$ cat config.mk
export PLATFORM = asap7
export DESIGN_NAME = apb_req_master
export DESIGN_NICKNAME = d
export VERILOG_FILES = /design/src/rtl/apb_pkg.sv /design/src/rtl/apb_req_master.sv
export SDC_FILE = /design/constraint.sdc
export NUM_CORES = 1
export LEC_CHECK = 0
export ABC_AREA = 1
export BUFFER_PORTS_ARGS = -buffer_cell BUFx4_ASAP7_75t_R
export CAP_MARGIN = 10
export CORE_AREA = 2 2 10.9 15.5
export CORNER = BC
export CTS_BUF_LIST = BUFx2_ASAP7_75t_R
export DETAILED_ROUTE_END_ITERATION = 10
export DIE_AREA = 0 0 12.9 17.5
export GPL_TIMING_DRIVEN = 1
export PLACE_DENSITY = 0.79
export SYNTH_ARGS = -nofsm -noshare
export SYNTH_HDL_FRONTEND = slang
export SYNTH_SLANG_ARGS = --single-unit
$ cat constraint.sdc
# times in ps, capacitances in fF
create_clock -name pclk -period 135 [get_ports pclk]
set_input_delay 20.25 -clock pclk [delete_from_list [all_inputs] [get_ports pclk]]
set_output_delay 20.25 -clock pclk [all_outputs]
set_load 0.5 [all_outputs]
$ cat src/rtl/apb_pkg.sv
// Shared APB master definitions: FSM state encoding and address alignment.
package apb_pkg;

    typedef enum logic [1:0] {
        APB_IDLE,
        APB_SETUP,
        APB_ACCESS
    } apb_state_e;

    localparam int unsigned APB_ADDR_LSB = 2;

endpackage

$ cat src/rtl/apb_req_master.sv
// Single-outstanding APB3 master: valid/ready request port to SETUP/ACCESS transfers.
// Optional ACCESS timeout abort is enabled with APB_TIMEOUT_EN.
module apb_req_master
    import apb_pkg::*;
#(
    parameter int unsigned ADDR_WIDTH = 6,
    parameter int unsigned DATA_WIDTH = 32
`ifdef APB_TIMEOUT_EN
    ,
    parameter int unsigned TIMEOUT_CYCLES = 256
`endif
) (
    input  logic                  pclk,
    input  logic                  presetn,
    input  logic                  req_valid,
    output logic                  req_ready,
    input  logic                  req_write,
    input  logic [ADDR_WIDTH-1:0] req_addr,
    input  logic [DATA_WIDTH-1:0] req_wdata,
    output logic                  rsp_valid,
    output logic [DATA_WIDTH-1:0] rsp_rdata,
    output logic                  rsp_err,
    output logic [ADDR_WIDTH-1:0] paddr,
    output logic                  psel,
    output logic                  penable,
    output logic                  pwrite,
    output logic [DATA_WIDTH-1:0] pwdata,
    input  logic [DATA_WIDTH-1:0] prdata,
    input  logic                  pready,
    input  logic                  pslverr
);

    localparam logic [ADDR_WIDTH-1:0] ADDR_MASK = ~ADDR_WIDTH'((1 << APB_ADDR_LSB) - 1);

`ifdef APB_TIMEOUT_EN
    localparam int unsigned CNT_W = $clog2(TIMEOUT_CYCLES);
    logic [CNT_W-1:0] cnt_q, cnt_d;
`endif

    apb_state_e            state_q, state_d;
    logic                  req_ready_q, req_ready_d;
    logic                  psel_q, psel_d;
    logic                  penable_q, penable_d;
    logic                  pwrite_q, pwrite_d;
    logic [ADDR_WIDTH-1:0] paddr_q, paddr_d;
    logic [DATA_WIDTH-1:0] pwdata_q, pwdata_d;
    logic                  rsp_valid_q, rsp_valid_d;
    logic [DATA_WIDTH-1:0] rsp_rdata_q, rsp_rdata_d;
    logic                  rsp_err_q, rsp_err_d;

    // Next-state and registered-output logic
    always_comb begin
        state_d     = state_q;
        psel_d      = psel_q;
        penable_d   = penable_q;
        pwrite_d    = pwrite_q;
        paddr_d     = paddr_q;
        pwdata_d    = pwdata_q;
        rsp_valid_d = 1'b0;
        rsp_rdata_d = rsp_rdata_q;
        rsp_err_d   = rsp_err_q;
`ifdef APB_TIMEOUT_EN
        cnt_d       = cnt_q;
`endif

        case (state_q)
            APB_IDLE: begin
                if (req_valid && req_ready_q) begin
                    paddr_d   = req_addr & ADDR_MASK;
                    pwrite_d  = req_write;
                    pwdata_d  = req_wdata;
                    psel_d    = 1'b1;
                    penable_d = 1'b0;
                    state_d   = APB_SETUP;
`ifdef APB_TIMEOUT_EN
                    cnt_d     = '0;
`endif
                end
            end
            APB_SETUP: begin
                penable_d = 1'b1;
                state_d   = APB_ACCESS;
            end
            APB_ACCESS: begin
                if (pready) begin
                    psel_d      = 1'b0;
                    penable_d   = 1'b0;
                    rsp_valid_d = 1'b1;
                    rsp_err_d   = pslverr;
                    rsp_rdata_d = (!pwrite_q && !pslverr) ? prdata : '0;
                    state_d     = APB_IDLE;
                end
`ifdef APB_TIMEOUT_EN
                // pready in the same cycle takes priority over the abort
                else if (cnt_q == CNT_W'(TIMEOUT_CYCLES - 1)) begin
                    psel_d      = 1'b0;
                    penable_d   = 1'b0;
                    rsp_valid_d = 1'b1;
                    rsp_err_d   = 1'b1;
                    rsp_rdata_d = '0;
                    state_d     = APB_IDLE;
                end else begin
                    cnt_d = cnt_q + CNT_W'(1);
                end
`endif
            end
            default: begin
                psel_d    = 1'b0;
                penable_d = 1'b0;
                state_d   = APB_IDLE;
            end
        endcase

        // Not ready while busy or while the response pulse is out
        req_ready_d = (state_d == APB_IDLE) && !rsp_valid_d;
    end

    always_ff @(posedge pclk or negedge presetn) begin
        if (!presetn) begin
            state_q     <= APB_IDLE;
            req_ready_q <= 1'b0;
            psel_q      <= 1'b0;
            penable_q   <= 1'b0;
            pwrite_q    <= 1'b0;
            paddr_q     <= '0;
            pwdata_q    <= '0;
            rsp_valid_q <= 1'b0;
            rsp_rdata_q <= '0;
            rsp_err_q   <= 1'b0;
`ifdef APB_TIMEOUT_EN
            cnt_q       <= '0;
`endif
        end else begin
            state_q     <= state_d;
            req_ready_q <= req_ready_d;
            psel_q      <= psel_d;
            penable_q   <= penable_d;
            pwrite_q    <= pwrite_d;
            paddr_q     <= paddr_d;
            pwdata_q    <= pwdata_d;
            rsp_valid_q <= rsp_valid_d;
            rsp_rdata_q <= rsp_rdata_d;
            rsp_err_q   <= rsp_err_d;
`ifdef APB_TIMEOUT_EN
            cnt_q       <= cnt_d;
`endif
        end
    end

    assign req_ready = req_ready_q;
    assign psel      = psel_q;
    assign penable   = penable_q;
    assign pwrite    = pwrite_q;
    assign paddr     = paddr_q;
    assign pwdata    = pwdata_q;
    assign rsp_valid = rsp_valid_q;
    assign rsp_rdata = rsp_rdata_q;
    assign rsp_err   = rsp_err_q;

endmodule

$ cat asap7_excerpts/config.mk
# Excerpt of asap7/config.mk
# The design's config.mk overrides what is set with ?=.
export DONT_USE_CELLS          = *x1p*_ASAP7* *xp*_ASAP7*
export DONT_USE_CELLS          += SDF* ICG*
export PLACE_DENSITY ?= 0.60
export MIN_ROUTING_LAYER       ?= M2
export MIN_CLK_ROUTING_LAYER   ?= M4
export MAX_ROUTING_LAYER       ?= M7
$ cat asap7_excerpts/tech.lef
# Excerpt of asap7/lef/asap7_tech_1x_201209.lef
LAYER M2
  TYPE ROUTING ;
  DIRECTION HORIZONTAL ;
  WIDTH 0.018 ;
  PITCH 0.045 0.036 ;
END M2
LAYER M3
  TYPE ROUTING ;
  DIRECTION VERTICAL ;
  PITCH 0.036 ;
  WIDTH 0.018 ;
END M3
LAYER M4
  TYPE ROUTING ;
  DIRECTION HORIZONTAL ;
  PITCH 0.048 ;
  WIDTH 0.024 ;
END M4
LAYER M5
  TYPE ROUTING ;
  DIRECTION VERTICAL ;
  PITCH 0.048 ;
  WIDTH 0.024 ;
END M5
LAYER M6
  TYPE ROUTING ;
  DIRECTION HORIZONTAL ;
  PITCH 0.064 ;
  WIDTH 0.032 ;
END M6
LAYER M7
  TYPE ROUTING ;
  DIRECTION VERTICAL ;
  PITCH 0.064 ;
  WIDTH 0.032 ;
  TYPE ROUTING ;
  DIRECTION VERTICAL ;
END M7
# Excerpt of asap7/lef/asap7sc7p5t_28_R_1x_220121a.lef
SITE asap7sc7p5t
  CLASS CORE ;
  SIZE 0.054 BY 0.270 ;
END asap7sc7p5t
$ cat asap7_excerpts/setRC.tcl
# Excerpt of asap7/setRC.tcl
# Resistance in kohm and capacitance in fF, per um of wire. Final timing uses extracted values instead.
set_layer_rc -layer M2 -resistance 4.62311E-02 -capacitance 1.84542E-01
set_layer_rc -layer M3 -resistance 3.63251E-02 -capacitance 1.53955E-01
set_layer_rc -layer M4 -resistance 2.03083E-02 -capacitance 1.89434E-01
set_layer_rc -layer M5 -resistance 1.93005E-02 -capacitance 1.71593E-01
set_layer_rc -layer M6 -resistance 1.18619E-02 -capacitance 1.76146E-01
set_layer_rc -layer M7 -resistance 1.25311E-02 -capacitance 1.47030E-01
set_wire_rc -signal -resistance 3.23151E-02 -capacitance 1.73323E-01
set_wire_rc -clock -resistance 5.13971E-02 -capacitance 1.44549E-01
$ cat asap7_excerpts/cells.lib
/* An excerpt, not the whole library; the values are those that the flow read. It holds, for a
   selection of cell families, the type with the most instances after synthesis (run 1). It also
   covers part of the worst setup path after synthesis (run 1). Delay tables are given for some arcs
   of that path. Of an arc's conditions, only those that set its delay on the path are kept. All
   files have the units and conditions of the first. Everything else is left out. */
/* asap7/lib/NLDM/asap7sc7p5t_AO_RVT_FF_nldm_211120.lib.gz */
library (asap7sc7p5t_AO_RVT_FF_nldm_211120) {
  delay_model : table_lookup;
  capacitive_load_unit (1,ff);
  leakage_power_unit : "1pW";
  time_unit : "1ps";
  voltage_unit : "1V";
  nom_temperature : 0;
  nom_voltage : 0.77;
  operating_conditions (PVT_0P77V_0C) {
    process : 1;
    temperature : 0;
    voltage : 0.77;
  }
  lu_table_template (delay_template_7x7_x1) {
    variable_1 : input_net_transition;
    variable_2 : total_output_net_capacitance;
  }
  cell (AOI21x1_ASAP7_75t_R) {
    area : 0.11664;
    pin (Y) {
      direction : output;
      function : "(!A1 * !B) + (!A2 * !B)";
      timing () {
        related_pin : "B";
        timing_sense : negative_unate;
        timing_type : combinational;
        when : "(A1 * !A2)";
        cell_rise (delay_template_7x7_x1) {
          index_1 ("5, 10, 20, 40, 80, 160, 320");
          index_2 ("0.36, 0.72, 1.44, 2.88, 5.76, 11.52, 23.04");
          values ( \
            "6.58224, 7.57425, 9.47029, 13.229, 20.5693, 35.1955, 64.3612", \
            "8.05003, 9.04459, 10.9626, 14.6989, 22.0752, 36.696, 65.8836", \
            "10.1169, 11.4443, 13.8547, 17.8818, 25.2913, 39.8242, 68.9943", \
            "12.9424, 14.6526, 17.8209, 23.0963, 31.6689, 46.3363, 75.462", \
            "16.785, 19.029, 23.0274, 29.9133, 41.2563, 59.0409, 88.1461", \
            "22.3696, 25.2988, 30.3598, 39.3327, 54.1722, 77.5126, 113.554", \
            "30.5717, 34.2711, 40.972, 52.4448, 71.599, 102.22, 149.492" \
          );
        }
      }
    }
    pin (A1) {
      direction : input;
      capacitance : 1.23979;
    }
    pin (A2) {
      direction : input;
      capacitance : 1.08977;
    }
    pin (B) {
      direction : input;
      capacitance : 1.24162;
    }
  }
}
/* asap7/lib/NLDM/asap7sc7p5t_INVBUF_RVT_FF_nldm_220122.lib.gz */
library (asap7sc7p5t_INVBUF_RVT_FF_nldm_211120) {
  lu_table_template (delay_template_7x7_x1) {
    variable_1 : input_net_transition;
    variable_2 : total_output_net_capacitance;
  }
  cell (BUFx12f_ASAP7_75t_R) {
    area : 0.26244;
    pin (Y) {
      direction : output;
      function : "A";
      timing () {
        related_pin : "A";
        timing_sense : positive_unate;
        timing_type : combinational;
        cell_rise (delay_template_7x7_x1) {
          index_1 ("5, 10, 20, 40, 80, 160, 320");
          index_2 ("5.76, 11.52, 23.04, 46.08, 92.16, 184.32, 368.64");
          values ( \
            "11.7695, 13.6289, 16.8438, 22.693, 33.9706, 56.3319, 100.961", \
            "13.2901, 15.1454, 18.3575, 24.2125, 35.4957, 57.8589, 102.44", \
            "15.7783, 17.655, 20.8807, 26.7487, 38.0435, 60.4112, 105.031", \
            "19.1883, 21.0962, 24.3763, 30.2871, 41.639, 64.019, 108.627", \
            "23.5832, 25.5927, 28.9187, 34.8112, 46.1412, 68.6625, 113.301", \
            "29.0419, 31.2327, 34.75, 40.7354, 52.1633, 74.497, 118.995", \
            "35.1259, 37.5945, 41.4923, 47.8605, 59.261, 81.5759, 126.105" \
          );
        }
      }
    }
    pin (A) {
      direction : input;
      capacitance : 2.60175;
    }
  }
  cell (INVx1_ASAP7_75t_R) {
    area : 0.04374;
    leakage_power () {
      value : 32.6162;
    }
    pin (Y) {
      direction : output;
      function : "!A";
    }
    pin (A) {
      direction : input;
      capacitance : 0.683716;
    }
  }
}
/* asap7/lib/NLDM/asap7sc7p5t_SIMPLE_RVT_FF_nldm_211120.lib.gz */
library (asap7sc7p5t_SIMPLE_RVT_FF_nldm_250407) {
  cell (NAND2x1_ASAP7_75t_R) {
    area : 0.08748;
    cell_leakage_power : 73.0228;
    leakage_power () {
      value : 73.0228;
    }
    pin (Y) {
      direction : output;
      function : "(!A) + (!B)";
    }
    pin (A) {
      direction : input;
      capacitance : 1.07898;
    }
    pin (B) {
      direction : input;
      capacitance : 1.08055;
    }
  }
}
/* asap7/lib/NLDM/asap7sc7p5t_SEQ_RVT_FF_nldm_220123.lib */
library (asap7sc7p5t_SEQ_RVT_FF_nldm_220123) {
  cell (DFFASRHQNx1_ASAP7_75t_R) {
    area : 0.37908;
    leakage_power () {
      value : 190.671;
    }
    pin (QN) {
      direction : output;
      function : "IQN";
    }
    pin (CLK) {
      direction : input;
      capacitance : 0.503152;
    }
    pin (D) {
      direction : input;
      capacitance : 0.623429;
    }
    pin (RESETN) {
      direction : input;
      capacitance : 0.802909;
    }
    pin (SETN) {
      direction : input;
      capacitance : 1.16446;
    }
    ff (IQN,IQNN) {
      clear : "!SETN";
      clocked_on : "CLK";
      next_state : "!D";
      preset : "!RESETN";
    }
  }
}
## After elaboration in Yosys (flattened, before gate mapping)

Index checks and enable logic that the tools add are counted.

- Register bits: 76
- Output and inout bits: 76
- Word-level logic and storage cells: 38

- Equal/unequal tests: 4
- Muxes and demuxes: 11
- Bitwise operators: 1
- Reductions and logical operators: 12

Operator list:

| operator | count |
|---|---|
| 32-bit 2-to-1 mux | 1 |
| 1-bit case mux with 3 select lines | 2 |
| 2-bit case mux with 3 select lines | 1 |
| 2-bit AND reduction | 3 |
| 1-bit 2-to-1 mux | 5 |
| 2-bit logical NOT | 2 |
| 2-bit 2-to-1 mux | 2 |
| 2-bit != test (second input constant) | 2 |
| 1-bit logical AND | 3 |
| 1-bit logical NOT | 3 |
| 3-bit AND reduction | 1 |
| 2-bit by 1-bit == test with 1-bit output (second input constant) | 1 |
| 2-bit == test (second input constant) | 1 |
| 1-bit NOT | 1 |

## Depth between registers and ports, before layout

Gate-level depths: netlist (run 1).

- Depth after elaboration: 5
- Depth in mapped cells: 7
- Depth with buffers taken out: 6

## Least setup slack after synthesis (run 1)

Ideal clock, no wire load.

- Kind: reg-to-reg
- Start point: register state_q[1]
- End point: register pwdata_q[9], in the netlist pwdata[9]
- Setup time: 15.1 ps
- Data arrival time: 142.7 ps
- Slack: -22.8 ps
- Cell stages (with the launch flop): 8
- Path buffers: 2
- Cells stage by stage: DFFASRHQNx1 > NAND2x1 > INVx2 > NAND2x2 > BUFx6f > BUFx12f > NOR2x1 > AOI21x1

- Cells in the longest elaborated chain, start to end: 2

Ends and longest elaborated chain:

| element | line | RTL |
|---|---|---|
| start, declared | apb_req_master.sv:40 | `apb_state_e state_q, state_d;` |
| start signal, assigned | apb_req_master.sv:134 | `state_q <= state_d;` |
| 2-bit logical NOT | apb_req_master.sv:66 | `case (state_q)` |
| 2-bit AND reduction (no source line) | - |  |
| end signal, assigned | apb_req_master.sv:140 | `pwdata_q <= pwdata_d;` |
| end, declared | apb_req_master.sv:46 | `logic [DATA_WIDTH-1:0] pwdata_q, pwdata_d;` |

No other way between the ends.
A chain may end at the register's enable or synchronous reset.

## Worst setup path in the final report (run 1)

- Start point: register state_q[1]
- End point: register rsp_rdata_q[25], in the netlist rsp_rdata[25]

- Cells in the longest elaborated chain, start to end: 2

Ends and longest elaborated chain:

| element | line | RTL |
|---|---|---|
| 2-bit == test | apb_req_master.sv:66 |  |
| 2-bit AND reduction (no source line) | - |  |
| end signal, assigned | apb_req_master.sv:142 | `rsp_rdata_q <= rsp_rdata_d;` |
| end, declared | apb_req_master.sv:48 | `logic [DATA_WIDTH-1:0] rsp_rdata_q, rsp_rdata_d;` |

No other way between the ends.

## The excerpt's cells in the synthesized netlist (run 1)

Instances and area:

| cell type | count | total area (um^2) |
|---|---|---|
| INVx1 | 78 | 3.412 |
| DFFASRHQNx1 | 76 | 28.810 |
| NAND2x1 | 41 | 3.587 |
| AOI21x1 | 37 | 4.316 |
| BUFx12f | 4 | 1.050 |
| types not in the excerpt (15) | 128 | 14.055 |
| all cells | 364 | 55.229 |

## Cell delays on the worst setup path before layout (run 1)

Ideal clock, no wire load.

- Kind: reg-to-reg
- Launch clock arrival: 0.0 ps

Arcs:

| cell type | timing arc | edge in and out | input slew (ps) | load (fF) | arc delay (ps) |
|---|---|---|---|---|---|
| DFFASRHQNx1 | CLK to QN | rise to fall | 0.0 | 4.05 | 49.1 |
| NAND2x1 | A to Y | fall to rise | 32.4 | 2.37 | 20.8 |
| INVx2 | A to Y | rise to fall | 24.5 | 2.22 | 9.1 |
| NAND2x2 | B to Y | fall to rise | 11.0 | 3.41 | 11.1 |
| BUFx6f | A to Y | rise to rise | 18.3 | 11.31 | 19.4 |
| BUFx12f | A to Y | rise to rise | 14.9 | 10.49 | 16.0 |
| NOR2x1 | B to Y | rise to fall | 10.0 | 1.24 | 8.5 |
| AOI21x1 | B to Y | fall to rise | 9.6 | 0.62 | 8.7 |

- Data arrival time: 142.7 ps
- Data required time: 119.9 ps
- Slack: -22.8 ps

==> impl_summary.txt, run 1 <==
----------------------------------------------------
[Finish]
  Most common library cell in the layout ignoring fill and taps ... BUFx2_ASAP7_75t_R
  Layout area overhead ... 83.92%
  Antenna cells ... 0
  Net count reported at finish ... 923
  Share of layout cells above drive strength 1 ... 60.99%
  Finished Cell Area ... 101.6 um^2
  # fillers ... 362
  Reg area ... about 29 um^2
  Most used cells in the layout excluding fill and tap cells ... 134 x BUFx2_ASAP7_75t_R, 123 x BUFx3_ASAP7_75t_R, 76 x DFFASRHQNx1_ASAP7_75t_R, 76 x TIEHIx1_ASAP7_75t_R, 73 x BUFx4_ASAP7_75t_R
  Fraction of the core area covered by cells at the end of the flow ... 87.23%
  Layout Cells excl Fill ... 949
  Multi-input gate area in the final layout ... 21.74 um^2

[Worst setup path]
  Worst r2r src ... state_q[1]
  Data arrival time of the critical path ... 195 ps
  Slowest cell on the critical path ... DFFASRHQNx1_ASAP7_75t_R
  Critical path launch point type ... flip-flop
  Register-to-Register Setup Slack ... -27 ps
  Series of cell instances along the critical path ... BUFx3 > INVx3 > NAND2x2 > NOR2x2 > INVx6 > BUFx6f > NAND2x2 > OAI21x1
  Path type of the worst setup path ... reg2reg
  Reg-to-reg endpoint ... rsp_rdata[25]
  Number of cell instances on the worst register-to-register path ... 8
  Required time of the critical path ... 168 ps
  Most frequent cell on the critical path ... NAND2x2_ASAP7_75t_R
  Crit Path Max Fanout ... 9
  Longest individual stage delay on the worst path ... approximately 48 ps
  Critical Path End Type ... flip-flop

[Detailed routing]
  Routed length per instance ... 2.036 um
  Routed wire length ... 1932 um
  DR iter-0 viols ... 76
  Final ANT Viol Nets ... 0
  Via count ... between 5000 and 6000
  Detailed-routing iteration count for the pre-antenna-repair pass ... 3
  Number of remaining DRC errors ... 0
  Post-detailed-route via-to-cell ratio ... 5.608

[STA]
  Worst slew pin tran ... 86.38 ps
  Minimum setup slack in the final design ... -26.84 ps
  Part of the cycle the worst path needs ... 119.9%
  Setup violations, final ... 143
  Max_slew headroom ... between 70% and 80%
  Min Tclk post-route ... between 150 and 200 ps
  Number of slew-limit violations in the final report ... 0
  Hold violation count in the final report ... 0
  Unrepaired setup endpoints after global routing ... true
  Worst hold slack across all endpoints ... 2.410 ps
  Peak clock frequency supported by timing ... 6179 MHz
  Setup clock skew after layout ... 4.443 ps

[Power]
  Leak Pwr ... 0.06239 uW
  Clock group share of total power ... about 7.5%
  VDD IR-drop max ... around 13000 uV
  Internal power summed over all cells ... 3408 uW
  Switching share of power ... 36.85%
  Switching Power ... 1989 uW
  Power density relative to cell area ... 53140 nW/um^2
  Portion of total power attributed to sequential cells ... 29.0%
  Relative contribution of combinational cells to total power ... 63.4%

[Floorplan]
  Die boundary width ... 12.90 um
  # IOs ... 152
  Initial core utilization ... 47.43%
  Die footprint ... 225.8 um^2
  Std-Cell Rows ... 49
  Vertical die dimension ... 17.50 um
  Placeable Area ... between 100 and 150 um^2

[CTS]
  Clock insertion delay at the later pin of the skew report ... around 47 ps
  CTS H-tree lvls ... 3
  Number of buffers between clock root and the deepest sink ... 2
  Register clock-pin slew on the reported worst setup and hold paths ... 28 ps
  Total CTS buffers ... 9
  Number of sinks handled by clock tree synthesis ... 76
  Clock tree root driver cell ... BUFx2_ASAP7_75t_R
  CTS tree ... done

[Min path]
  Hold Crit Class ... in2reg
  Worst Hold Launch ... prdata[29]
  Worst Hold Path Cells ... 4
  Worst hold endpoint ... rsp_rdata[29]

[GRT]
  Global routing usage summed across all routing layers ... under 10%
  Pin count of the biggest net entering global routing ... 26
  Sum of overflow across all layers after global routing ... 0
  Number of global-route vias before repair ... 5012
  Wire length of the first global-routing pass ... about 2600 um

[Place]
  Cell total after placement ... ~700
  Placed instance area ... ~78 um^2
  Number of I/O port buffers ... 147
  Worst slack after detailed placement ... -20.82 ps
  RePlAce Congestion ... 0.5572
  Hpwl dp ... 1053 um

[Logic synthesis]
  Avg Inst Size Synth ... 0.1517 um^2
  Top_reg_cell synth ... DFFASRHQNx1_ASAP7_75t_R
  Post-Syn Area ... 55.23 um^2
  Top-area cell type share of the netlist area ... 52.16%
  Synth top area cells ... DFFASRHQNx1_ASAP7_75t_R 52%, NAND2x2_ASAP7_75t_R 7.9%, AOI21x1_ASAP7_75t_R 7.8%, OAI21x1_ASAP7_75t_R 7.4%, NAND2x1_ASAP7_75t_R 6.5%
  Number of distinct library cells after synthesis ... 20
  Mapped Cells ... 364
  Yosys reg bits ... 76
  Sequential-to-total area share from yosys stat ... 52.16%
  Yosys synthesis warning count ... 1
  Top cell type by total area after synthesis ... DFFASRHQNx1_ASAP7_75t_R
  Share of synthesized registers carrying an async set or reset ... 100.0%

[Status]
  Violations in the final reports ... negative setup slack
  Run status ... complete, but fails checks

[Run]
  Max Cap Violations ... 0

----------------------------------------------------
-- worst max-delay path: cells and delay by family, from the launching register on --
family	cells	cell delay, ps
AND/OR/NAND/NOR	3	31
AO/OA/AOI/OAI	1	7
buffers and inverters	4	58
flip-flops	1	48
-- power groups by stage --
stage	combinational (uW)	clock, uW	sequential, uW
6_report	3420	407	1570
5_1_grt	3550	435	1580
4_1_cts	3040	409	1550
3_5_place_dp	2160	0	1590
3_3_place_gp	2120	0	1580
2_1_floorplan	1220	0	1570
-- synth_stat cells (2+ instances only) --
cell type / count
NAND2x1_ASAP7_75t_R: 41
BUFx3_ASAP7_75t_R: 7
BUFx12f_ASAP7_75t_R: 4
AOI21x1_ASAP7_75t_R: 37
BUFx4f_ASAP7_75t_R: 2
NOR2x1_ASAP7_75t_R: 40
OAI21x1_ASAP7_75t_R: 35
INVx1_ASAP7_75t_R: 78
BUFx6f_ASAP7_75t_R: 2
BUFx2_ASAP7_75t_R: 4
NAND2x2_ASAP7_75t_R: 30
DFFASRHQNx1_ASAP7_75t_R: 76
-- per-layer routing --
layer	part of all wire [%]	wire (um)	vias to the layer above	track usage (%)
M1	-	-	1955	-
M2	28	539	2878	16.58
M3	54	1034	389	19.89
M4	12	235	98	3.878
M5	6.3	122	2	3.614
M6	0	0	0	0
M7	0	0	-	0
-- flip-flops by register name (all words and copies together) (netlist names) --
register,flops
penable,1
psel,1
req_ready,1
rsp_valid,1
paddr,4
state_q,2
pwdata,32
rsp_err,1
rsp_rdata,32
pwrite,1
-- through the flow --
stage / setup TNS, ps / power [uW]
2_1_floorplan: -1023 / 2786
3_3_place_gp: -1014 / 3701
3_5_place_dp: -1154 / 3742
4_1_cts: -1665 / 5001
5_1_grt: -2531 / 5566
6_report: -1728 / 5398
-- worst max-delay path by stage --
| stage | start | to | slack, ps | cells past startpoint |
|---|---|---|---|---|
| floorplan | state_q[0] | pwdata[9] | -20 | 7 |
| global placement | state_q[1] | rsp_rdata[31] | -18 | 8 |
| detailed placement | state_q[1] | rsp_rdata[31] | -21 | 8 |
| CTS | state_q[1] | rsp_rdata[9] | -24 | 8 |
| global route | state_q[1] | pwdata[22] | -30 | 6 |
| finish | state_q[1] | rsp_rdata[25] | -27 | 8 |
-- area by class of cell --
class,instances,area share (%)
clock buffers,10,0.7177
multi-input cells,187,21.40
flip-flops and latches,76,28.36
tie cells,78,3.359
well taps,98,2.813
repair buffers,414,38.97
inverters,81,4.033
clock inverters,5,0.3445
-- logic make-up (layout without fill, tap and decap cells) --
family / Yosys count / after routing / synth area share, %
buffers and inverters: 100 / 510 / 11.11
AO/OA/AOI/OAI: 74 / 74 / 15.55
flip-flops: 76 / 76 / 52.16
AND/OR/NAND/NOR: 112 / 113 / 21.01
other: 2 / 78 / 0.1584
-- repair_timing --
action                     in CTS  in global routing
resized for setup             150                 24
hold buffers                  111                 13
pin swaps                       4                  4
cloned                          3                  2
setup buffers                  76                 33
hold endpoints to repair       97                 13
setup endpoints to repair     146                149
Note: power is estimated with default switching activity, not from simulation.
==> inputs of run 2 (changes only) <==
--- a/config.mk
+++ b/config.mk
@@ -14,7 +14,7 @@
 export DETAILED_ROUTE_END_ITERATION = 10
 export DIE_AREA = 0 0 12.9 17.5
 export GPL_TIMING_DRIVEN = 1
-export PLACE_DENSITY = 0.79
+export PLACE_DENSITY_LB_ADDON = 0.12
 export SYNTH_ARGS = -nofsm -noshare
 export SYNTH_HDL_FRONTEND = slang
 export SYNTH_SLANG_ARGS = --single-unit
==> impl_summary.txt, run 2 (synthesis results as in run 1) <==
----------------------------------------------------
[Status]
  Run status ... complete, but fails checks
  Violations in the final reports ... negative setup slack

[CTS]
  Register clock-pin slew on the reported worst setup and hold paths ... 30 ps
  Number of buffers between clock root and the deepest sink ... 2
  Clock tree root driver cell ... BUFx2_ASAP7_75t_R
  Clock insertion delay at the later pin of the skew report ... 47 ps
  Total CTS buffers ... 9
  Number of sinks handled by clock tree synthesis ... 76
  CTS tree ... done
  CTS H-tree lvls ... 3

[STA]
  Min Tclk post-route ... roughly 170 ps
  Setup clock skew after layout ... 4.016 ps
  Worst slew pin tran ... 61.23 ps
  Number of slew-limit violations in the final report ... 0
  Unrepaired setup endpoints after global routing ... true
  Hold violation count in the final report ... 0
  Part of the cycle the worst path needs ... 122.3%
  Minimum setup slack in the final design ... -30.05 ps
  Max_slew headroom ... 80.87%
  Setup violations, final ... about 140
  Worst hold slack across all endpoints ... 2.492 ps
  Peak clock frequency supported by timing ... ~6000 MHz

[Detailed routing]
  Routed length per instance ... 1.855 um
  M2 routed wirelength after detailed routing ... 508 um
  Routed wire length ... 1794 um
  Via count ... 5251
  Final ANT Viol Nets ... 0
  Number of remaining DRC errors ... 0
  Detailed-routing iteration count for the pre-antenna-repair pass ... 3
  DR iter-0 viols ... 41
  Sum of M4 wire segment lengths after detailed routing ... 188 um
  M3 routed wirelength ... 979 um
  Post-detailed-route via-to-cell ratio ... approximately 5.4

[GRT]
  Pin count of the biggest net entering global routing ... 29
  Number of global-route vias before repair ... just over 5000
  Wire length of the first global-routing pass ... 2507 um
  Global routing usage summed across all routing layers ... under 10%
  Sum of overflow across all layers after global routing ... 0

[Floorplan]
  Die footprint ... 225.8 um^2
  Die boundary width ... between 10 and 15 um
  Initial core utilization ... 47.43%
  Std-Cell Rows ... 49
  Placeable Area ... 116.5 um^2
  Vertical die dimension ... between 15 and 20 um
  # IOs ... 152

[Finish]
  Most common library cell in the layout ignoring fill and taps ... BUFx2_ASAP7_75t_R
  Net count reported at finish ... 940
  Antenna cells ... 0
  Finished Cell Area ... 103.6 um^2
  Most used cells in the layout excluding fill and tap cells ... 143 x BUFx2_ASAP7_75t_R, 131 x BUFx3_ASAP7_75t_R, 76 x DFFASRHQNx1_ASAP7_75t_R, 76 x TIEHIx1_ASAP7_75t_R, 73 x BUFx4_ASAP7_75t_R
  Share of layout cells above drive strength 1 ... 61.91%
  Layout area overhead ... 87.57%
  # fillers ... 346

[Worst setup path]
  Path type of the worst setup path ... reg2reg
  Critical Path End Type ... flip-flop
  Critical path launch point type ... flip-flop
  Required time of the critical path ... 169 ps
  Crit Path Max Fanout ... 7
  Data arrival time of the critical path ... about 200 ps

[Run]
  Max Cap Violations ... 0

[Power]
  Power density relative to cell area ... 53040 nW/um^2
  Leak Pwr ... 0.06457 uW
  VDD IR-drop max ... 15520 uV
  Power after layout ... approximately 5500 uW

[Place]
  Hpwl dp ... 1047 um
  Worst slack after detailed placement ... -19.93 ps
  RePlAce Congestion ... between 0.5 and 0.6
  Number of I/O port buffers ... 147
  Placed instance area ... 77.84 um^2

[Min path]
  Hold Crit Class ... in2reg

----------------------------------------------------
## run 2: path summary, 6_finish.rpt
path | start | to | slack, ps | cells after the start
hold / removal | prdata[29] | rsp_rdata[29] | 2 | 4
min in group asynchronous | presetn | pwdata[23] | 10 | 4
setup reg to reg | state_q[0] | pwdata[8] | -30 | 6
max in group asynchronous | presetn | state_q[1] | 95 | 4
setup / recovery | state_q[0] | pwdata[8] | -30 | 6
hold reg to reg | pwdata[3] | pwdata[3] | 50 | 2
## run 2: cell type report
class                      instances  area [um^2]  area share [%]
tie                               78        3.412           3.293
clock inverter                     4       0.3062          0.2956
multi-input combinational        187        21.91           21.15
sequential                        76        28.81           27.81
tap                               98        2.858           2.759
timing repair buffer             431        41.35           39.92
clock buffer                      12       0.8748          0.8445
inverter                          81        4.068           3.927
## run 2: critical path, stage by stage, from the launching register on
cell and delay, ps:
DFFASRHQNx1_ASAP7_75t_R 49, NAND2x1_ASAP7_75t_R 18, INVx2_ASAP7_75t_R 12, NAND2x2_ASAP7_75t_R 24
BUFx6f_ASAP7_75t_R 25, NOR2x2_ASAP7_75t_R 10, AOI21x1_ASAP7_75t_R 11
## run 2: per-stage QoR
stage / TNS [ps] / cells / util (%)
after CTS: -1591 / 913 / 83.20
after floorplan: -1023 / 440 / -
after global placement: -984.0 / 700 / 66.85
final: -1889 / 967 / 88.96
after detailed placement: -1114 / 700 / 66.85
after global routing: -2553 / 967 / 88.96
## run 2: layer usage
metal | track usage, % | vias to the layer above | share of wire [%]
M4 | 3.402 | 106 | 10
M2 | 15.86 | 2783 | 28
M5 | 3.792 | 0 | 6.6
M1 | - | 1990 | -
M7 | 0 | - | 0
M6 | 0 | 0 | 0
M3 | 19.21 | 372 | 55
## run 2: report_power, final
part           switching, uW  total, uW  internal, uW
logic                   1460       3500          2040
clock network            303        437           134
registers                226       1560          1330
total                   1990       5490          3510
## run 2: what timing repair did
action	4_1_cts	5_1_grt
hold buffers	114	16
gates cloned	2	6
setup buffers	81	33
setup endpoints to repair	144	148
resized for setup	131	45
pin swaps	2	4
endpoints found under the hold margin	92	16
